--- src/rtl/multicycle_controller.sv ---
// multicycle_controller: Moore control FSM for a multicycle RV32I core.
// Sequences fetch/decode/execute/memory/writeback over one ALU and one
// memory port, resolves branches from N/Z/C/V and traps on illegal opcodes.
// Ports:
//   clk, rst_n          clock, async active-low reset
//   opcode/funct3/funct7b5  instruction register fields
//   N,Z,C,V             live ALU flags (C=1: no borrow)
//   mem_ready           memory handshake
//   mem_req, adr_sel, dmem_wren, ir_wren, pc_wren, regfile_wren
//   alu_asel, alu_bsel, result_sel, ximm_sel, ALU_control
//   instr_retire        pulse on last state of each instruction
//   illegal_instr       high while trapped
module multicycle_controller #(
  parameter bit MEM_HANDSHAKE = 1'b1,
  parameter bit TRAP_EN       = 1'b1
) (
  input  logic       clk,
  input  logic       rst_n,
  input  logic [6:0] opcode,
  input  logic [2:0] funct3,
  input  logic       funct7b5,
  input  logic       N,
  input  logic       Z,
  input  logic       C,
  input  logic       V,
  input  logic       mem_ready,
  output logic       mem_req,
  output logic       adr_sel,
  output logic       dmem_wren,
  output logic       ir_wren,
  output logic       pc_wren,
  output logic       regfile_wren,
  output logic [1:0] alu_asel,
  output logic [1:0] alu_bsel,
  output logic [1:0] result_sel,
  output logic [2:0] ximm_sel,
  output logic [3:0] ALU_control,
  output logic       instr_retire,
  output logic       illegal_instr
);
  localparam logic [6:0] OP_LOAD  = 7'b0000011, OP_STORE = 7'b0100011,
                         OP_R     = 7'b0110011, OP_I     = 7'b0010011,
                         OP_BR    = 7'b1100011, OP_JAL   = 7'b1101111,
                         OP_JALR  = 7'b1100111, OP_LUI   = 7'b0110111,
                         OP_AUIPC = 7'b0010111;

  localparam logic [3:0] ALU_ADD = 4'b0000, ALU_SUB = 4'b0001, ALU_AND = 4'b0010,
                         ALU_OR  = 4'b0011, ALU_XOR = 4'b0100, ALU_SLT = 4'b0101,
                         ALU_SLTU = 4'b0110, ALU_SLL = 4'b0111, ALU_SRL = 4'b1000,
                         ALU_SRA = 4'b1001;

  typedef enum logic [3:0] {
    S_FETCH, S_DECODE, S_MEMADR, S_MEMREAD, S_MEMWB, S_MEMWRITE, S_EXEC_R,
    S_EXEC_I, S_EXEC_U, S_ALUWB, S_BRANCH, S_JAL, S_JALR, S_TRAP
  } state_e;

  typedef struct packed {
    logic       mem_req;
    logic       adr_sel;
    logic       dmem_wren;
    logic       ir_wren;
    logic       pc_wren;
    logic       regfile_wren;
    logic [1:0] asel;
    logic [1:0] bsel;
    logic [1:0] result_sel;
    logic [2:0] ximm_sel;
    logic [3:0] alu_ctrl;
    logic       retire;
    logic       illegal;
  } ctrl_t;

  state_e     state_q, state_d;
  ctrl_t      ctrl, ctrl_o;
  logic       ready, taken;
  logic [3:0] alu_rf;
  logic [2:0] ximm;

  assign ready = MEM_HANDSHAKE ? mem_ready : 1'b1;

  always_ff @(posedge clk or negedge rst_n) begin
    if (!rst_n) state_q <= S_FETCH;
    else        state_q <= state_d;
  end

  always_comb begin
    ximm = 3'b000;
    case (opcode)
      OP_STORE:         ximm = 3'b001;
      OP_BR:            ximm = 3'b010;
      OP_JAL:           ximm = 3'b011;
      OP_LUI, OP_AUIPC: ximm = 3'b100;
      default:          ximm = 3'b000;
    endcase
  end

  // Only R-type can subtract; shifts pick arithmetic from funct7b5 for R and I.
  always_comb begin
    alu_rf = ALU_ADD;
    case (funct3)
      3'b000: alu_rf = (opcode == OP_R && funct7b5) ? ALU_SUB : ALU_ADD;
      3'b001: alu_rf = ALU_SLL;
      3'b010: alu_rf = ALU_SLT;
      3'b011: alu_rf = ALU_SLTU;
      3'b100: alu_rf = ALU_XOR;
      3'b101: alu_rf = funct7b5 ? ALU_SRA : ALU_SRL;
      3'b110: alu_rf = ALU_OR;
      default: alu_rf = ALU_AND;
    endcase
  end

  always_comb begin
    taken = 1'b0;
    case (funct3)
      3'b000: taken = Z;
      3'b001: taken = !Z;
      3'b100: taken = N ^ V;
      3'b101: taken = !(N ^ V);
      3'b110: taken = !C;
      3'b111: taken = C;
      default: taken = 1'b0;
    endcase
  end

  always_comb begin
    ctrl          = '0;
    ctrl.alu_ctrl = ALU_ADD;
    ctrl.ximm_sel = ximm;
    state_d       = state_q;
    case (state_q)
      S_FETCH: begin
        ctrl.mem_req = 1'b1;
        if (ready) begin
          ctrl.ir_wren    = 1'b1;
          ctrl.pc_wren    = 1'b1;
          ctrl.bsel       = 2'b10;
          ctrl.result_sel = 2'b10;
          state_d         = S_DECODE;
        end
      end
      S_DECODE: begin
        // Speculative branch/JAL target lands in ALUOut.
        ctrl.asel = 2'b01;
        ctrl.bsel = 2'b01;
        case (opcode)
          OP_LOAD, OP_STORE: state_d = S_MEMADR;
          OP_R:              state_d = S_EXEC_R;
          OP_I:              state_d = S_EXEC_I;
          OP_BR:             state_d = S_BRANCH;
          OP_JAL:            state_d = S_JAL;
          OP_JALR:           state_d = S_JALR;
          OP_LUI, OP_AUIPC:  state_d = S_EXEC_U;
          default: begin
            if (TRAP_EN) state_d = S_TRAP;
            else begin
              state_d     = S_FETCH;
              ctrl.retire = 1'b1;
            end
          end
        endcase
      end
      S_MEMADR: begin
        ctrl.asel = 2'b10;
        ctrl.bsel = 2'b01;
        state_d   = (opcode == OP_LOAD) ? S_MEMREAD : S_MEMWRITE;
      end
      S_MEMREAD: begin
        ctrl.mem_req = 1'b1;
        ctrl.adr_sel = 1'b1;
        if (ready) state_d = S_MEMWB;
      end
      S_MEMWB: begin
        ctrl.result_sel   = 2'b01;
        ctrl.regfile_wren = 1'b1;
        ctrl.retire       = 1'b1;
        state_d           = S_FETCH;
      end
      S_MEMWRITE: begin
        ctrl.mem_req   = 1'b1;
        ctrl.adr_sel   = 1'b1;
        ctrl.dmem_wren = 1'b1;
        if (ready) begin
          ctrl.retire = 1'b1;
          state_d     = S_FETCH;
        end
      end
      S_EXEC_R: begin
        ctrl.asel     = 2'b10;
        ctrl.alu_ctrl = alu_rf;
        state_d       = S_ALUWB;
      end
      S_EXEC_I: begin
        ctrl.asel     = 2'b10;
        ctrl.bsel     = 2'b01;
        ctrl.alu_ctrl = alu_rf;
        state_d       = S_ALUWB;
      end
      S_EXEC_U: begin
        ctrl.asel = (opcode == OP_LUI) ? 2'b11 : 2'b01;
        ctrl.bsel = 2'b01;
        state_d   = S_ALUWB;
      end
      S_ALUWB: begin
        ctrl.regfile_wren = 1'b1;
        ctrl.retire       = 1'b1;
        state_d           = S_FETCH;
      end
      S_BRANCH: begin
        ctrl.asel     = 2'b10;
        ctrl.alu_ctrl = ALU_SUB;
        ctrl.pc_wren  = taken;
        ctrl.retire   = 1'b1;
        state_d       = S_FETCH;
      end
      S_JALR: begin
        ctrl.asel = 2'b10;
        ctrl.bsel = 2'b01;
        state_d   = S_JAL;
      end
      S_JAL: begin
        // PC <- ALUOut (target) while ALU forms OldPC+4 for the link.
        ctrl.pc_wren = 1'b1;
        ctrl.asel    = 2'b01;
        ctrl.bsel    = 2'b10;
        state_d      = S_ALUWB;
      end
      S_TRAP: ctrl.illegal = 1'b1;
      default: state_d = S_FETCH;
    endcase
  end

  // Outputs are squashed during reset so nothing leaks while rst_n is low.
  assign ctrl_o = rst_n ? ctrl : '0;

  assign mem_req       = ctrl_o.mem_req;
  assign adr_sel       = ctrl_o.adr_sel;
  assign dmem_wren     = ctrl_o.dmem_wren;
  assign ir_wren       = ctrl_o.ir_wren;
  assign pc_wren       = ctrl_o.pc_wren;
  assign regfile_wren  = ctrl_o.regfile_wren;
  assign alu_asel      = ctrl_o.asel;
  assign alu_bsel      = ctrl_o.bsel;
  assign result_sel    = ctrl_o.result_sel;
  assign ximm_sel      = ctrl_o.ximm_sel;
  assign ALU_control   = ctrl_o.alu_ctrl;
  assign instr_retire  = ctrl_o.retire;
  assign illegal_instr = ctrl_o.illegal;
endmodule

--- config.mk ---
export PLATFORM = ihp-sg13g2
export DESIGN_NAME = multicycle_controller
export DESIGN_NICKNAME = d
export VERILOG_FILES = /design/src/rtl/multicycle_controller.sv
export SDC_FILE = /design/constraint.sdc
export NUM_CORES = 1
export LEC_CHECK = 0
export BUFFER_PORTS_ARGS = -buffer_cell sg13g2_buf_2
export CAP_MARGIN = 40
export CORE_ASPECT_RATIO = 1.1
export CORE_MARGIN = 30
export CORE_UTILIZATION = 35
export DETAILED_ROUTE_END_ITERATION = 6
export PLACE_DENSITY = 0.62
export SLEW_MARGIN = 10
export SYNTH_ARGS = -nofsm -noshare
export SYNTH_HDL_FRONTEND = slang
export SYNTH_SLANG_ARGS = --single-unit
--- constraint.sdc ---
create_clock -name clk -period 1.12 [get_ports clk]
set_input_delay 0.056 -clock clk [delete_from_list [all_inputs] [get_ports clk]]
set_output_delay 0.056 -clock clk [all_outputs]
set_load 0.005 [all_outputs]
==> results of run 1 <==
-- cells in the final DEF (no fill, tap or decap), types with 3 or more instances in the layout --
master    count
a22oi_1       6
nor2_1       15
a21oi_1      16
buf_2        45
nor4_1        5
buf_1        13
nand2b_1      7
dfrbpq_2      4
and2_1        5
inv_1         8
nand2_1       9
nand3_1       6
nor2b_1      10
buf_8         3
o21ai_1      12
nor3_1       12
xor2_1        4
-- final timing paths --
path,startpoint,end,slack [ps],depth (start not counted)
worst max-delay path,state_q[3],pc_wren,20,6
worst min-delay path,mem_ready,state_q[2],130,3
worst max register to register,state_q[3],state_q[2],160,5
worst min register to register,state_q[1],state_q[1],320,1
max in group asynchronous,rst_n,state_q[1],730,2
min in group asynchronous,rst_n,state_q[3],360,2
-- timing repair --
action                                  4_1_cts  5_1_grt
gates resized for setup                       4       11
setup buffers                                 0        1
endpoints found under the setup margin        4        6
pin swaps                                     0        2
gates cloned                                  0        0
-- synth_stat cells --
cell      instances  share of area, %
and2_1            6               3.6
buf_4             1              0.96
o21ai_1          12               7.2
buf_2             6               3.6
a22oi_1           6               4.3
a221oi_1          1              0.96
or4_1             1              0.96
or2_1             1              0.60
nor2_1           15               7.2
nor3_1           13               7.8
nor2b_1          12               7.2
nand2b_1          7               4.2
dfrbpq_1          4                13
and4_1            2               1.9
or2_2             1              0.72
a21oi_2           1              0.96
xor2_1            4               3.8
nand3b_1          1              0.84
nand3_1           6               3.6
buf_1             2              0.96
or3_1             1              0.84
inv_1             8               2.9
and3_1            2               1.7
a21o_1            1              0.84
xnor2_1           2               1.9
nor4_1            5               3.6
a21oi_1          16               9.6
nand2_1           9               4.3
-- cell families (layout without fill, tap and decap cells) --
group | after synthesis | in the layout
DFF | 4 | 4
and+or+nand+nor | 82 | 82
buffers and inverters | 17 | 69
xor gates and xnor gates | 6 | 6
AOI/OAI and AO/OA | 37 | 37
-- area by class of cell --
cell class              count  area (um2)  area share (%)
inverters                   8        43.5            2.15
repair buffers             58         546            26.9
clock buffers               3        27.2            1.34
multi-input cells         125        1210            59.5
flip-flops and latches      4         203            10.0
-- report_power, final --
part | internal, mW | total, mW | switching, mW
Clock | 0.0524 | 0.0946 | 0.0421
Sequential | 0.303 | 0.379 | 0.0762
Combinational | 0.521 | 1.09 | 0.574
Total | 0.876 | 1.57 | 0.692
-- per-layer routing --
layer	up-vias	track usage, %
Metal5	-	0
Metal4	0	0
Metal3	40	6.00
Metal2	518	11.4
Metal1	615	-
-- through the flow --
step / cells / setup TNS (ps) / cell area [um2]
floorplan: 146 / 0 / 1510
global placement: 194 / 0 / 1920
detailed placement: 194 / 0 / 1920
CTS: 197 / 0 / 1970
global route: 198 / -89.6 / 2030
finish: 198 / 0 / 2030
-- critical path, cell delays in order (launching register included) --
cell and delay, ps:
dfrbpq_2 240, buf_1 140, and2_2 160, a22oi_1 90
nand2b_1 120, o21ai_1 50, buf_2 100
==> PnR_summary.wiki, run 1 <==
{| class="wikitable"
! Metric !! Value
|-
| Run status || completed
|-
| Wirelength per Cell || 25.2 um
|-
| Measured slew at the worst slew-check pin || 234 ps
|-
| Class of the worst hold path || in2reg
|-
| Initial Utilization || between 30% and 40%
|-
| Detailed router's first-iteration violation count || 81
|-
| CP arrival || 1040 ps
|-
| Via density per instance || 5.92
|-
| Worst-path maximum fanout || 8
|-
| Number of nets in the synthesized netlist || 164
|-
| CTS Sinks || 4
|-
| Max cap viols || 0
|-
| Area of the mapped netlist || 1510 um2
|-
| Skew-Pair Late Insertion Delay || approximately 150 ps
|-
| Fraction of the mapped netlist area in simple logic gates || between 40% and 50%
|-
| Worst EP required || 1060 ps
|-
| Core ar. || 4250 um2
|-
| Number of iterations in the first detailed-routing pass || 4
|-
| Amount of wire on Metal3 after detailed routing || 2040 um
|-
| Vias in the first global route || 1159
|-
| Post-DP HPWL || between 4000 and 5000 um
|-
| Full die area || 15800 um2
|-
| Count of buffers from port buffering || 38
|-
| Tightest slew margin relative to the limit || 90.7%
|-
| Registers with the highest flip-flop counts || state_q x4
|-
| Register with the most flip-flops || state_q
|-
| Maximum number of pins on one net before global-route repair || 9
|-
| Number of buffers on the longest clock path || 2
|-
| VDD IR-drop max || 0.00553 V
|-
| Via count || approximately 1200
|-
| Number of cells produced by synthesis || around 150
|-
| Chip width || 123 um
|-
| Clock period minus final worst setup slack || 1100 ps
|-
| Compound-Gate Fraction of Synth Area || 23.8%
|-
| Nets@finish || 218
|-
| Flip-flop count of the largest register after layout || 4
|-
| Clock slew at the register clock pins of the worst setup and hold paths || 40 ps
|-
| Die Span Y || 129 um
|-
| Metal2 wire length || about 2800 um
|-
| Type of the worst setup path || reg2out
|-
| Hold violation count in the final report || 0
|-
| Final setup slack of the worst path || 19.7 ps
|-
| Final number of setup-violating endpoints || 0
|-
| Final ANT Viol Nets || 0
|-
| CP endpoint kind || output port
|-
| Area growth from synthesis to layout || 33.9%
|-
| Number of max-fanout violations in the final report || 0
|-
| Post-synthesis area per instance || around 10 um2
|-
| Worst hold slack after final layout || 125 ps
|-
| Setup repair after global routing missed its margin || yes
|-
| I/O pin count || 39
|-
| Final Max Slew Viols || 0
|-
| Power Dens Cells || slightly below 800 nW/um2
|-
| CTS H-tree lvls || 1
|-
| TritonCTS Buffers || 3
|-
| First-pass GRT wire length || 7380 um
|-
| Worst slack, placed || between 100 and 150 ps
|-
| Weighted congestion reported at the end of routability-driven placement || 0.539
|-
| Static leakage || about 150 nW
|-
| Distinct cell type count of the synthesized netlist || 28
|-
| Share of the core filled with cells in the final layout || 47.7%
|-
| Num tapcells || 0
|-
| Hold-fix buffers, CTS || 0
|-
| Share of the synthesized netlist area taken by xor and xnor gates || 5.76%
|-
| TritonCTS clock tree || done
|-
| Main combinational cell family by area after synthesis || simple AND/OR/NAND/NOR gates
|-
| Sequential element share of the synthesized area || 13.0%
|-
| Synth Warn # || 1
|-
| Highest attainable clock frequency || 0.909 GHz
|-
| Post-detailed-routing wire length || between 4000 and 5000 um
|-
| Total routing usage reported by global routing || 4.15%
|-
| Final worst-path cycle share || 98.2%
|-
| Detail Route Metal4 WL || 175 um
|-
| Overall power after layout || 1.57 mW
|-
| Highest layer used for signal routing || Metal4
|-
| Antenna cells || 0
|-
| Ratio of cells with drive above 1 in the final layout || around 29%
|-
| Share of synthesized area spent on multiplexers || 0%
|-
| Std-Cell Rows || 18
|-
| Number of antenna violations at the first check in global routing || 0
|-
| # fillers || 287
|-
| Clock root cell || buf_2
|-
| Clock tree skew after final layout || 6.16 ps
|-
| Total of flip-flops plus latches after synthesis || 4
|-
| Remaining design rule violation count || 0
|-
| CP Launch Type || flop
|-
| Grt ovf || 0
|}
No activity file was read; power rests on OpenSTA's default activity.
==> run 2, diff against run 1 <==
--- a/config.mk
+++ b/config.mk
@@ -5,13 +5,13 @@
 export SDC_FILE = /design/constraint.sdc
 export NUM_CORES = 1
 export LEC_CHECK = 0
+export ABC_AREA = 1
 export BUFFER_PORTS_ARGS = -buffer_cell sg13g2_buf_2
 export CAP_MARGIN = 40
-export CORE_ASPECT_RATIO = 1.1
 export CORE_MARGIN = 30
 export CORE_UTILIZATION = 35
 export DETAILED_ROUTE_END_ITERATION = 6
-export PLACE_DENSITY = 0.62
+export PLACE_DENSITY = 0.63
 export SLEW_MARGIN = 10
 export SYNTH_ARGS = -nofsm -noshare
 export SYNTH_HDL_FRONTEND = slang
==> PnR_summary.wiki, run 2 <==
{| class="wikitable"
! Metric !! Value
|-
| Area leader, netlist || dfrbpq_1 (unchanged)
|-
| Full die area || 15000 um2 (was 15800 um2)
|-
| Nets@finish || 207 (was 218)
|-
| Global-route Metal3 utilization || 5.54% (was 6.00%)
|-
| Number of nets in the synthesized netlist || 164 (unchanged)
|-
| Final Max Slew Viols || 0 (unchanged)
|-
| Worst reg2reg path endpoint || state_q[1] (was state_q[2])
|-
| Chip width || 122 um (was 123 um)
|-
| Number of antenna violations at the first check in global routing || 0 (unchanged)
|-
| R2r worst-path depth || 7 (was 5)
|-
| Cell-by-cell listing of the critical path || nor2_1 > nand2_1 > nor2_1 > a221oi_1 > a21oi_1 > buf_2 (was buf_1 > and2_2 > a22oi_1 > nand2b_1 > o21ai_1 > buf_2)
|-
| Final worst-path cycle share || 91.6% (was 98.2%)
|-
| Ratio of cells with drive above 1 in the final layout || 31.6% (was 29.3%)
|-
| Worst-path maximum fanout || 7 (was 8)
|-
| Setup slack, reg-to-reg || 150 ps (was 160 ps)
|-
| Skew-Pair Late Insertion Delay || 140 ps (was 150 ps)
|-
| # fillers || 273 (was 287)
|-
| Setup repair after global routing missed its margin || no (was yes)
|-
| CTS H-tree lvls || 1 (unchanged)
|-
| Wirelength per Cell || 21.9 um (was 25.2 um)
|-
| First element of the critical path || state_q[1] (was state_q[3])
|-
| Net load switching power || 0.497 mW (was 0.692 mW)
|-
| Count of buffers from port buffering || 38 (unchanged)
|-
| Area contributors post-synth || dfrbpq_1, nand2_1, a21oi_1, nor2_1, inv_1 (was dfrbpq_1, a21oi_1, nor3_1, nor2_1, nor2b_1)
|-
| Main flop type after synthesis || dfrbpq_1 (unchanged)
|-
| Run status || completed (unchanged)
|-
| Post-detailed-routing wire length || 4100 um (was 4990 um)
|-
| Grt ovf || 0 (unchanged)
|-
| Most used cell along the critical path || nor2_1
|-
| VDD IR-drop max || 0.00525 V (was 0.00553 V)
|-
| Worst EP required || 1060 ps (about the same)
|-
| Via count || 964 (was 1173)
|-
| CP Launch Type || flop (unchanged)
|-
| Via density per instance || 5.16 (was 5.92)
|-
| Final number of setup-violating endpoints || 0 (unchanged)
|-
| Measured slew at the worst slew-check pin || 251 ps (was 234 ps)
|-
| Hold-fix buffers, CTS || 0 (unchanged)
|-
| Grt Metal4 use || 0% (unchanged)
|-
| Internal || 0.610 mW (was 0.876 mW)
|-
| Die Span Y || 122 um (was 129 um)
|-
| Share of Yosys cell area claimed by the top area cell type || 14.4% (was 13.0%)
|-
| Highest attainable clock frequency || 0.975 GHz (was 0.909 GHz)
|-
| Post-DP HPWL || 3610 um (was 4220 um)
|-
| Tightest slew margin relative to the limit || 90.0% (was 90.7%)
|-
| CP endpoint kind || output port (unchanged)
|-
| Clock period minus final worst setup slack || 1030 ps (was 1100 ps)
|-
| Number of buffers on the longest clock path || 2 (unchanged)
|-
| Most frequent cells in the layout || buf_2, inv_1, nand2_1, nor2_1, a21oi_1 (was buf_2, a21oi_1, nor2_1, buf_1)
|-
| Longest individual stage delay on the worst path || 230 ps (was 240 ps)
|-
| Vias in the first global route || 1016 (was 1159)
|-
| Total routing usage reported by global routing || 3.89% (was 4.15%)
|-
| TritonCTS clock tree || done (unchanged)
|-
| Number of iterations in the first detailed-routing pass || 4 (unchanged)
|-
| Post-synth top cells || inv_1, nand2_1, nor2_1 (was a21oi_1, nor2_1, nor3_1)
|-
| Clock network fraction of total power || 8.6% (was 6.0%)
|-
| Setup tns final || 0 ps (unchanged)
|-
| Static leakage || 128 nW (was 145 nW)
|-
| Area of the multi-input gates || 969 um2 (was 1210 um2)
|-
| TritonCTS Buffers || 3 (unchanged)
|-
| Detailed router's first-iteration violation count || 36 (was 81)
|-
| DP Area || 1680 um2 (was 1920 um2)
|-
| Final cell area excluding filler cells || 1730 um2 (was 2030 um2)
|-
| Weighted congestion reported at the end of routability-driven placement || 0.505 (was 0.539)
|-
| Clock slew at the register clock pins of the worst setup and hold paths || 40 ps (about the same)
|-
| Grt peak-use layer || Metal2 (unchanged)
|-
| CP arrival || 970 ps (was 1040 ps)
|-
| Number of max-fanout violations in the final report || 0 (unchanged)
|-
| I/O pin count || 39 (unchanged)
|-
| Power Dens Cells || 642 nW/um2 (was 774 nW/um2)
|-
| Std-Cell Rows || 16 (was 18)
|-
| Share of the core filled with cells in the final layout || 46.1% (was 47.7%)
|-
| Post-synthesis area per instance || 9.33 um2 (was 10.4 um2)
|-
| Num tapcells || 0 (unchanged)
|-
| Type of the worst setup path || reg2out (unchanged)
|-
| Class of the worst hold path || in2async (was in2reg)
|-
| Remaining design rule violation count || 0 (unchanged)
|-
| Register with the most flip-flops || state_q (unchanged)
|-
| Distinct cell type count of the synthesized netlist || 22 (was 28)
|-
| Max cap viols || 0 (unchanged)
|-
| Core ar. || 3740 um2 (was 4250 um2)
|-
| Gate power share || 58.9% (was 69.8%)
|-
| Sequential fraction of design power || 32.5% (was 24.2%)
|-
| Number of cells produced by synthesis || 146 (unchanged)
|-
| Cell with the most instances after synthesis || inv_1 (was a21oi_1)
|-
| Overall power after layout || 1.11 mW (was 1.57 mW)
|-
| Synth Warn # || 1 (unchanged)
|-
| Clock tree skew after final layout || 3.59 ps (was 6.16 ps)
|-
| Sequential standard cell area || 198 um2 (was 203 um2)
|-
| Critical Path Slowest Stage Cell || dfrbpq_1 (was dfrbpq_2)
|-
| Registers with the highest flip-flop counts || state_q x4 (unchanged)
|-
| Antenna cells || 0 (unchanged)
|-
| Startpoint of the most critical register-to-register path || state_q[3] (unchanged)
|-
| Flip-flop count of the largest register after layout || 4 (unchanged)
|-
| Switching Fraction || 44.9% (was 44.1%)
|-
| Final ANT Viol Nets || 0 (unchanged)
|-
| Clock root cell || buf_2 (unchanged)
|-
| Maximum number of pins on one net before global-route repair || 9 (unchanged)
|-
| Hold violation count in the final report || 0 (unchanged)
|-
| Most frequent standard cell in the layout excluding fill and tap cells || buf_2 (unchanged)
|-
| Area of the mapped netlist || 1360 um2 (was 1510 um2)
|-
| Sequential element share of the synthesized area || 14.4% (was 13.0%)
|-
| Total of flip-flops plus latches after synthesis || 4 (unchanged)
|-
| Count of placed standard cells including taps || 183 (was 194)
|-
| Setup crit end || alu_asel[1] (was pc_wren)
|-
| Final standard cell count with taps included and fillers excluded || 187 (was 198)
|-
| Global Route Metal2 Usage || 10.6% (was 11.4%)
|-
| CTS Sinks || 4 (unchanged)
|-
| Area growth from synthesis to layout || 26.6% (was 33.9%)
|-
| Initial Utilization || 36.4% (was 35.6%)
|-
| First-pass GRT wire length || 6320 um (was 7380 um)
|}
## run 2: how the worst min path moves through the flow
stage                from    endpoint  slack, ps  depth (start not counted)
finish              rst_n  state_q[0]        150                          1
global route        rst_n  state_q[0]        160                          1
CTS                 rst_n  state_q[0]        160                          1
detailed placement  rst_n  state_q[0]        310                          1
global placement    rst_n  state_q[1]        310                          1
floorplan           rst_n  state_q[0]        150                          0
## run 2: power by group through the flow
stage          clock network (mW)  registers (mW)  logic, mW
2_1_floorplan                   0           0.344      0.421
4_1_cts                    0.0972           0.357      0.651
6_report                   0.0954           0.360      0.652
3_5_place_dp                    0           0.359      0.650
5_1_grt                     0.108           0.366      0.741
3_3_place_gp                    0           0.354      0.643
## run 2: cell type report
cell class	instances	share of cell area, %
clock buffer	3	1.58
inverter	29	9.57
multi-input combinational	110	56.2
sequential	4	11.5
timing repair buffer	41	21.2
## run 2: stage by stage
| stage | setup slack, ps | hold slack, ps |
|---|---|---|
| after floorplan | 287 | 153 |
| after global placement | 132 | 308 |
| after detailed placement | 147 | 313 |
| after CTS | 34.9 | 163 |
| after global routing | 5.71 | 157 |
| final | 94.3 | 154 |
## run 2: logic make-up after synthesis
family | count (synthesis) | share of synthesized area [%]
buf+inv | 32 | 14.8
simple gates | 82 | 51.3
xor+xnor | 1 | 1.07
compound gates | 27 | 18.5
flops | 4 | 14.4
## run 2: critical path: cells and delay by family (launching register included)
family          cells  cell delay (ps)
simple gates        3              360
flops               1              230
compound gates      2              140
buf+inv             1               90
## run 2: what timing repair did
action / 4_1_cts / 5_1_grt
setup endpoints to repair: 0 / 5
setup buffers: 0 / 1
gates resized for setup: 0 / 3
## run 2: routing by layer
layer / vias up / wire (um)
Metal5: - / 0
Metal2: 402 / 2430
Metal4: 0 / 54
Metal3: 11 / 1610
Metal1: 551 / -
==> run 3, diff against run 2 <==
--- a/config.mk
+++ b/config.mk
@@ -8,10 +8,11 @@
 export ABC_AREA = 1
 export BUFFER_PORTS_ARGS = -buffer_cell sg13g2_buf_2
 export CAP_MARGIN = 40
-export CORE_MARGIN = 30
-export CORE_UTILIZATION = 35
+export CORE_AREA = 30 30 93 96
 export DETAILED_ROUTE_END_ITERATION = 6
-export PLACE_DENSITY = 0.63
+export DIE_AREA = 0 0 123 126
+export PLACE_DENSITY = 0.65
+export SETUP_SLACK_MARGIN = 0.4
 export SLEW_MARGIN = 10
 export SYNTH_ARGS = -nofsm -noshare
 export SYNTH_HDL_FRONTEND = slang
==> constraint.sdc (replaced) <==
create_clock -name clk -period 0.9 [get_ports clk]
set_input_delay 0.045 -clock clk [delete_from_list [all_inputs] [get_ports clk]]
set_output_delay 0.045 -clock clk [all_outputs]
set_load 0.005 [all_outputs]
==> PnR_summary.wiki, run 3 (synthesized netlist as in run 2, its figures left out) <==
{| class="wikitable"
! Metric !! Value
|-
| Run status || complete, but fails checks (was completed)
|-
| Failing checks || setup timing
|-
| Final worst-path cycle share || 112%
|-
| Static leakage || 120 nW (was 128 nW)
|-
| Hold-fix buffers, CTS || 0 (unchanged)
|-
| Total routing usage reported by global routing || 4.47% (was 3.89%)
|-
| Post-DP HPWL || 3760 um (was 3610 um)
|-
| Full die area || 15500 um2 (was 15000 um2)
|-
| Register with the most flip-flops || state_q (unchanged)
|-
| Initial Utilization || 34.0% (was 36.4%)
|-
| Area of the multi-input gates || 1140 um2 (was 969 um2)
|-
| VDD IR-drop max || 0.0142 V (was 0.00525 V)
|-
| Number of iterations in the first detailed-routing pass || 4 (unchanged)
|-
| Area growth from synthesis to layout || 74.6% (was 26.6%)
|-
| Final standard cell count with taps included and fillers excluded || 225 (was 187)
|-
| Highest attainable clock frequency || 0.991 GHz
|-
| Worst EP required || 920 ps (was 1060 ps)
|-
| Grt ovf || 0 (unchanged)
|-
| Setup repair after global routing missed its margin || yes (was no)
|-
| TritonCTS clock tree || done (unchanged)
|-
| Vias in the first global route || 1118 (was 1016)
|-
| Measured slew at the worst slew-check pin || 176 ps (was 251 ps)
|-
| Weighted congestion reported at the end of routability-driven placement || 0.523 (was 0.505)
|-
| Number of antenna violations at the first check in global routing || 0 (unchanged)
|-
| Num tapcells || 0 (unchanged)
|-
| Final Max Slew Viols || 0 (unchanged)
|-
| Sequential fraction of design power || 24.5% (was 32.5%)
|-
| Std-Cell Rows || 17 (was 16)
|-
| Most frequent cells in the layout || buf_2, buf_1, nor2_2, nand2_1, inv_1 (was buf_2, inv_1, nand2_1, nor2_1, a21oi_1)
|-
| CTS Sinks || 4 (unchanged)
|-
| Clock period minus final worst setup slack || 1010 ps
|-
| Ratio of cells with drive above 1 in the final layout || 52.9% (was 31.6%)
|-
| Core ar. || 4010 um2 (was 3740 um2)
|-
| Via density per instance || 5.63 (was 5.16)
|-
| Count of buffers from port buffering || 38 (unchanged)
|-
| Wirelength per Cell || 24.3 um (was 21.9 um)
|-
| CP Launch Type || flop (unchanged)
|-
| Internal || 1.06 mW (was 0.610 mW)
|-
| Power Dens Cells || 829 nW/um2 (was 642 nW/um2)
|-
| Number of buffers on the longest clock path || 2 (unchanged)
|-
| Nets@finish || 245 (was 207)
|-
| CP arrival || 1030 ps (was 970 ps)
|-
| Clock slew at the register clock pins of the worst setup and hold paths || 40 ps (about the same)
|-
| Detail Route Metal4 WL || 667 um (was 54 um)
|-
| Highest layer used for signal routing || Metal4 (unchanged)
|-
| CTS H-tree lvls || 1 (unchanged)
|-
| TritonCTS Buffers || 3 (unchanged)
|-
| Skew-Pair Late Insertion Delay || 150 ps (was 140 ps)
|-
| Antenna cells || 0 (unchanged)
|-
| Via count || 1267 (was 964)
|-
| Count of placed standard cells including taps || 189 (was 183)
|-
| I/O pin count || 39 (unchanged)
|-
| Most frequent standard cell in the layout excluding fill and tap cells || buf_2 (unchanged)
|-
| Sequential standard cell area || 203 um2 (was 198 um2)
|-
| Registers with the highest flip-flop counts || state_q x4 (unchanged)
|-
| Clock tree skew after final layout || 5.22 ps (was 3.59 ps)
|-
| Metal2 wire length || 2860 um (was 2430 um)
|-
| Final ANT Viol Nets || 0 (unchanged)
|-
| Share of the core filled with cells in the final layout || 59.3% (was 46.1%)
|-
| Maximum number of pins on one net before global-route repair || 8 (was 9)
|-
| # fillers || 231 (was 273)
|-
| CP endpoint kind || flop (was output port)
|-
| Post-detailed-routing wire length || 5460 um (was 4100 um)
|-
| Chip width || 123 um (was 122 um)
|-
| Number of max-fanout violations in the final report || 0 (unchanged)
|-
| Final number of setup-violating endpoints || 19 (was 0)
|-
| Remaining design rule violation count || 0 (unchanged)
|-
| Critical Path Slowest Stage Cell || dfrbpq_2 (was dfrbpq_1)
|-
| Gate power share || 69.4% (was 58.9%)
|-
| Max cap viols || 0 (unchanged)
|-
| Die Span Y || 126 um (was 122 um)
|-
| Clock root cell || buf_2 (unchanged)
|-
| Longest individual stage delay on the worst path || 220 ps (was 230 ps)
|-
| Worst-path maximum fanout || 5 (was 7)
|-
| Class of the worst hold path || in2reg (was in2async)
|-
| Hold violation count in the final report || 0 (unchanged)
|-
| Net load switching power || 0.913 mW (was 0.497 mW)
|-
| Clock network fraction of total power || 6.1% (was 8.6%)
|-
| Amount of wire on Metal3 after detailed routing || 1940 um (was 1610 um)
|-
| Cell-by-cell listing of the critical path || inv_4 > nor2_2 > nand2_2 > buf_1 > nand3_1 > nand2b_2 > nand2_2 > nand2_1 > inv_2 > a21oi_2 (was nor2_1 > nand2_1 > nor2_1 > a221oi_1 > a21oi_1 > buf_2)
|-
| Type of the worst setup path || reg2reg (was reg2out)
|-
| Most used cell along the critical path || nand2_2 (was nor2_1)
|-
| First-pass GRT wire length || 7860 um (was 6320 um)
|-
| Tightest slew margin relative to the limit || 93.0% (was 90.0%)
|-
| Switching Fraction || 46.3% (was 44.9%)
|-
| Flip-flop count of the largest register after layout || 4 (unchanged)
|-
| Detailed router's first-iteration violation count || 172 (was 36)
|-
| Final setup slack of the worst path || -109 ps (was 94.3 ps)
|}
-- run 3: cell type report --
| cell class | count | share of cell area (%) |
|---|---|---|
| timing repair buffer | 79 | 33.8 |
| clock buffer | 3 | 1.14 |
| inverter | 29 | 8.77 |
| multi-input combinational | 110 | 47.7 |
| sequential | 4 | 8.54 |
-- run 3: worst paths after layout --
check / startpoint / end / slack [ps] / depth (start not counted)
worst max-delay path: state_q[2] / state_q[0] / -110 / 10
worst min-delay path: opcode[5] / state_q[1] / 240 / 6
worst max register to register: state_q[2] / state_q[0] / -110 / 10
worst min register to register: state_q[1] / state_q[1] / 420 / 2
max in group asynchronous: rst_n / state_q[1] / 590 / 2
min in group asynchronous: rst_n / state_q[3] / 280 / 2
-- run 3: metal layers --
| metal | vias up | track usage (%) |
|---|---|---|
| Metal5 | - | 0 |
| Metal4 | 0 | 0 |
| Metal3 | 99 | 5.90 |
| Metal2 | 541 | 12.9 |
| Metal1 | 627 | - |
-- run 3: critical path, delay by kind of cell (launching register included) --
kind	cells	cell delay [ps]
compound gates	1	30
buf+inv	3	160
flops	1	220
simple gates	6	490
-- run 3: through the flow --
stage	cell area [um2]	power (mW)	hold WS, ps	TNS (ps)	setup WS (ps)
after floorplan	1420	1.00	142	0	91.3
after global placement	1790	1.30	326	0	43.8
after detailed placement	1790	1.32	326	-7.78	-7.78
after CTS	2200	1.68	243	-453	-47.1
after global routing	2380	2.12	269	-2400	-175
final	2380	1.97	239	-979	-109
-- run 3: power by group through the flow --
stage,Combinational (mW),Clock (mW),Sequential (mW)
floorplan,0.555,0,0.446
global placement,0.838,0,0.466
detailed placement,0.851,0,0.471
CTS,1.09,0.119,0.473
global route,1.50,0.130,0.491
finish,1.37,0.121,0.483
-- run 3: what timing repair did --
| item | 4_1_cts | 5_1_grt |
|---|---|---|
| setup endpoints to repair | 25 | 25 |
| setup buffers | 21 | 12 |
| gates resized for setup | 37 | 23 |
| pin swaps | 10 | 17 |
| gates cloned | 0 | 0 |
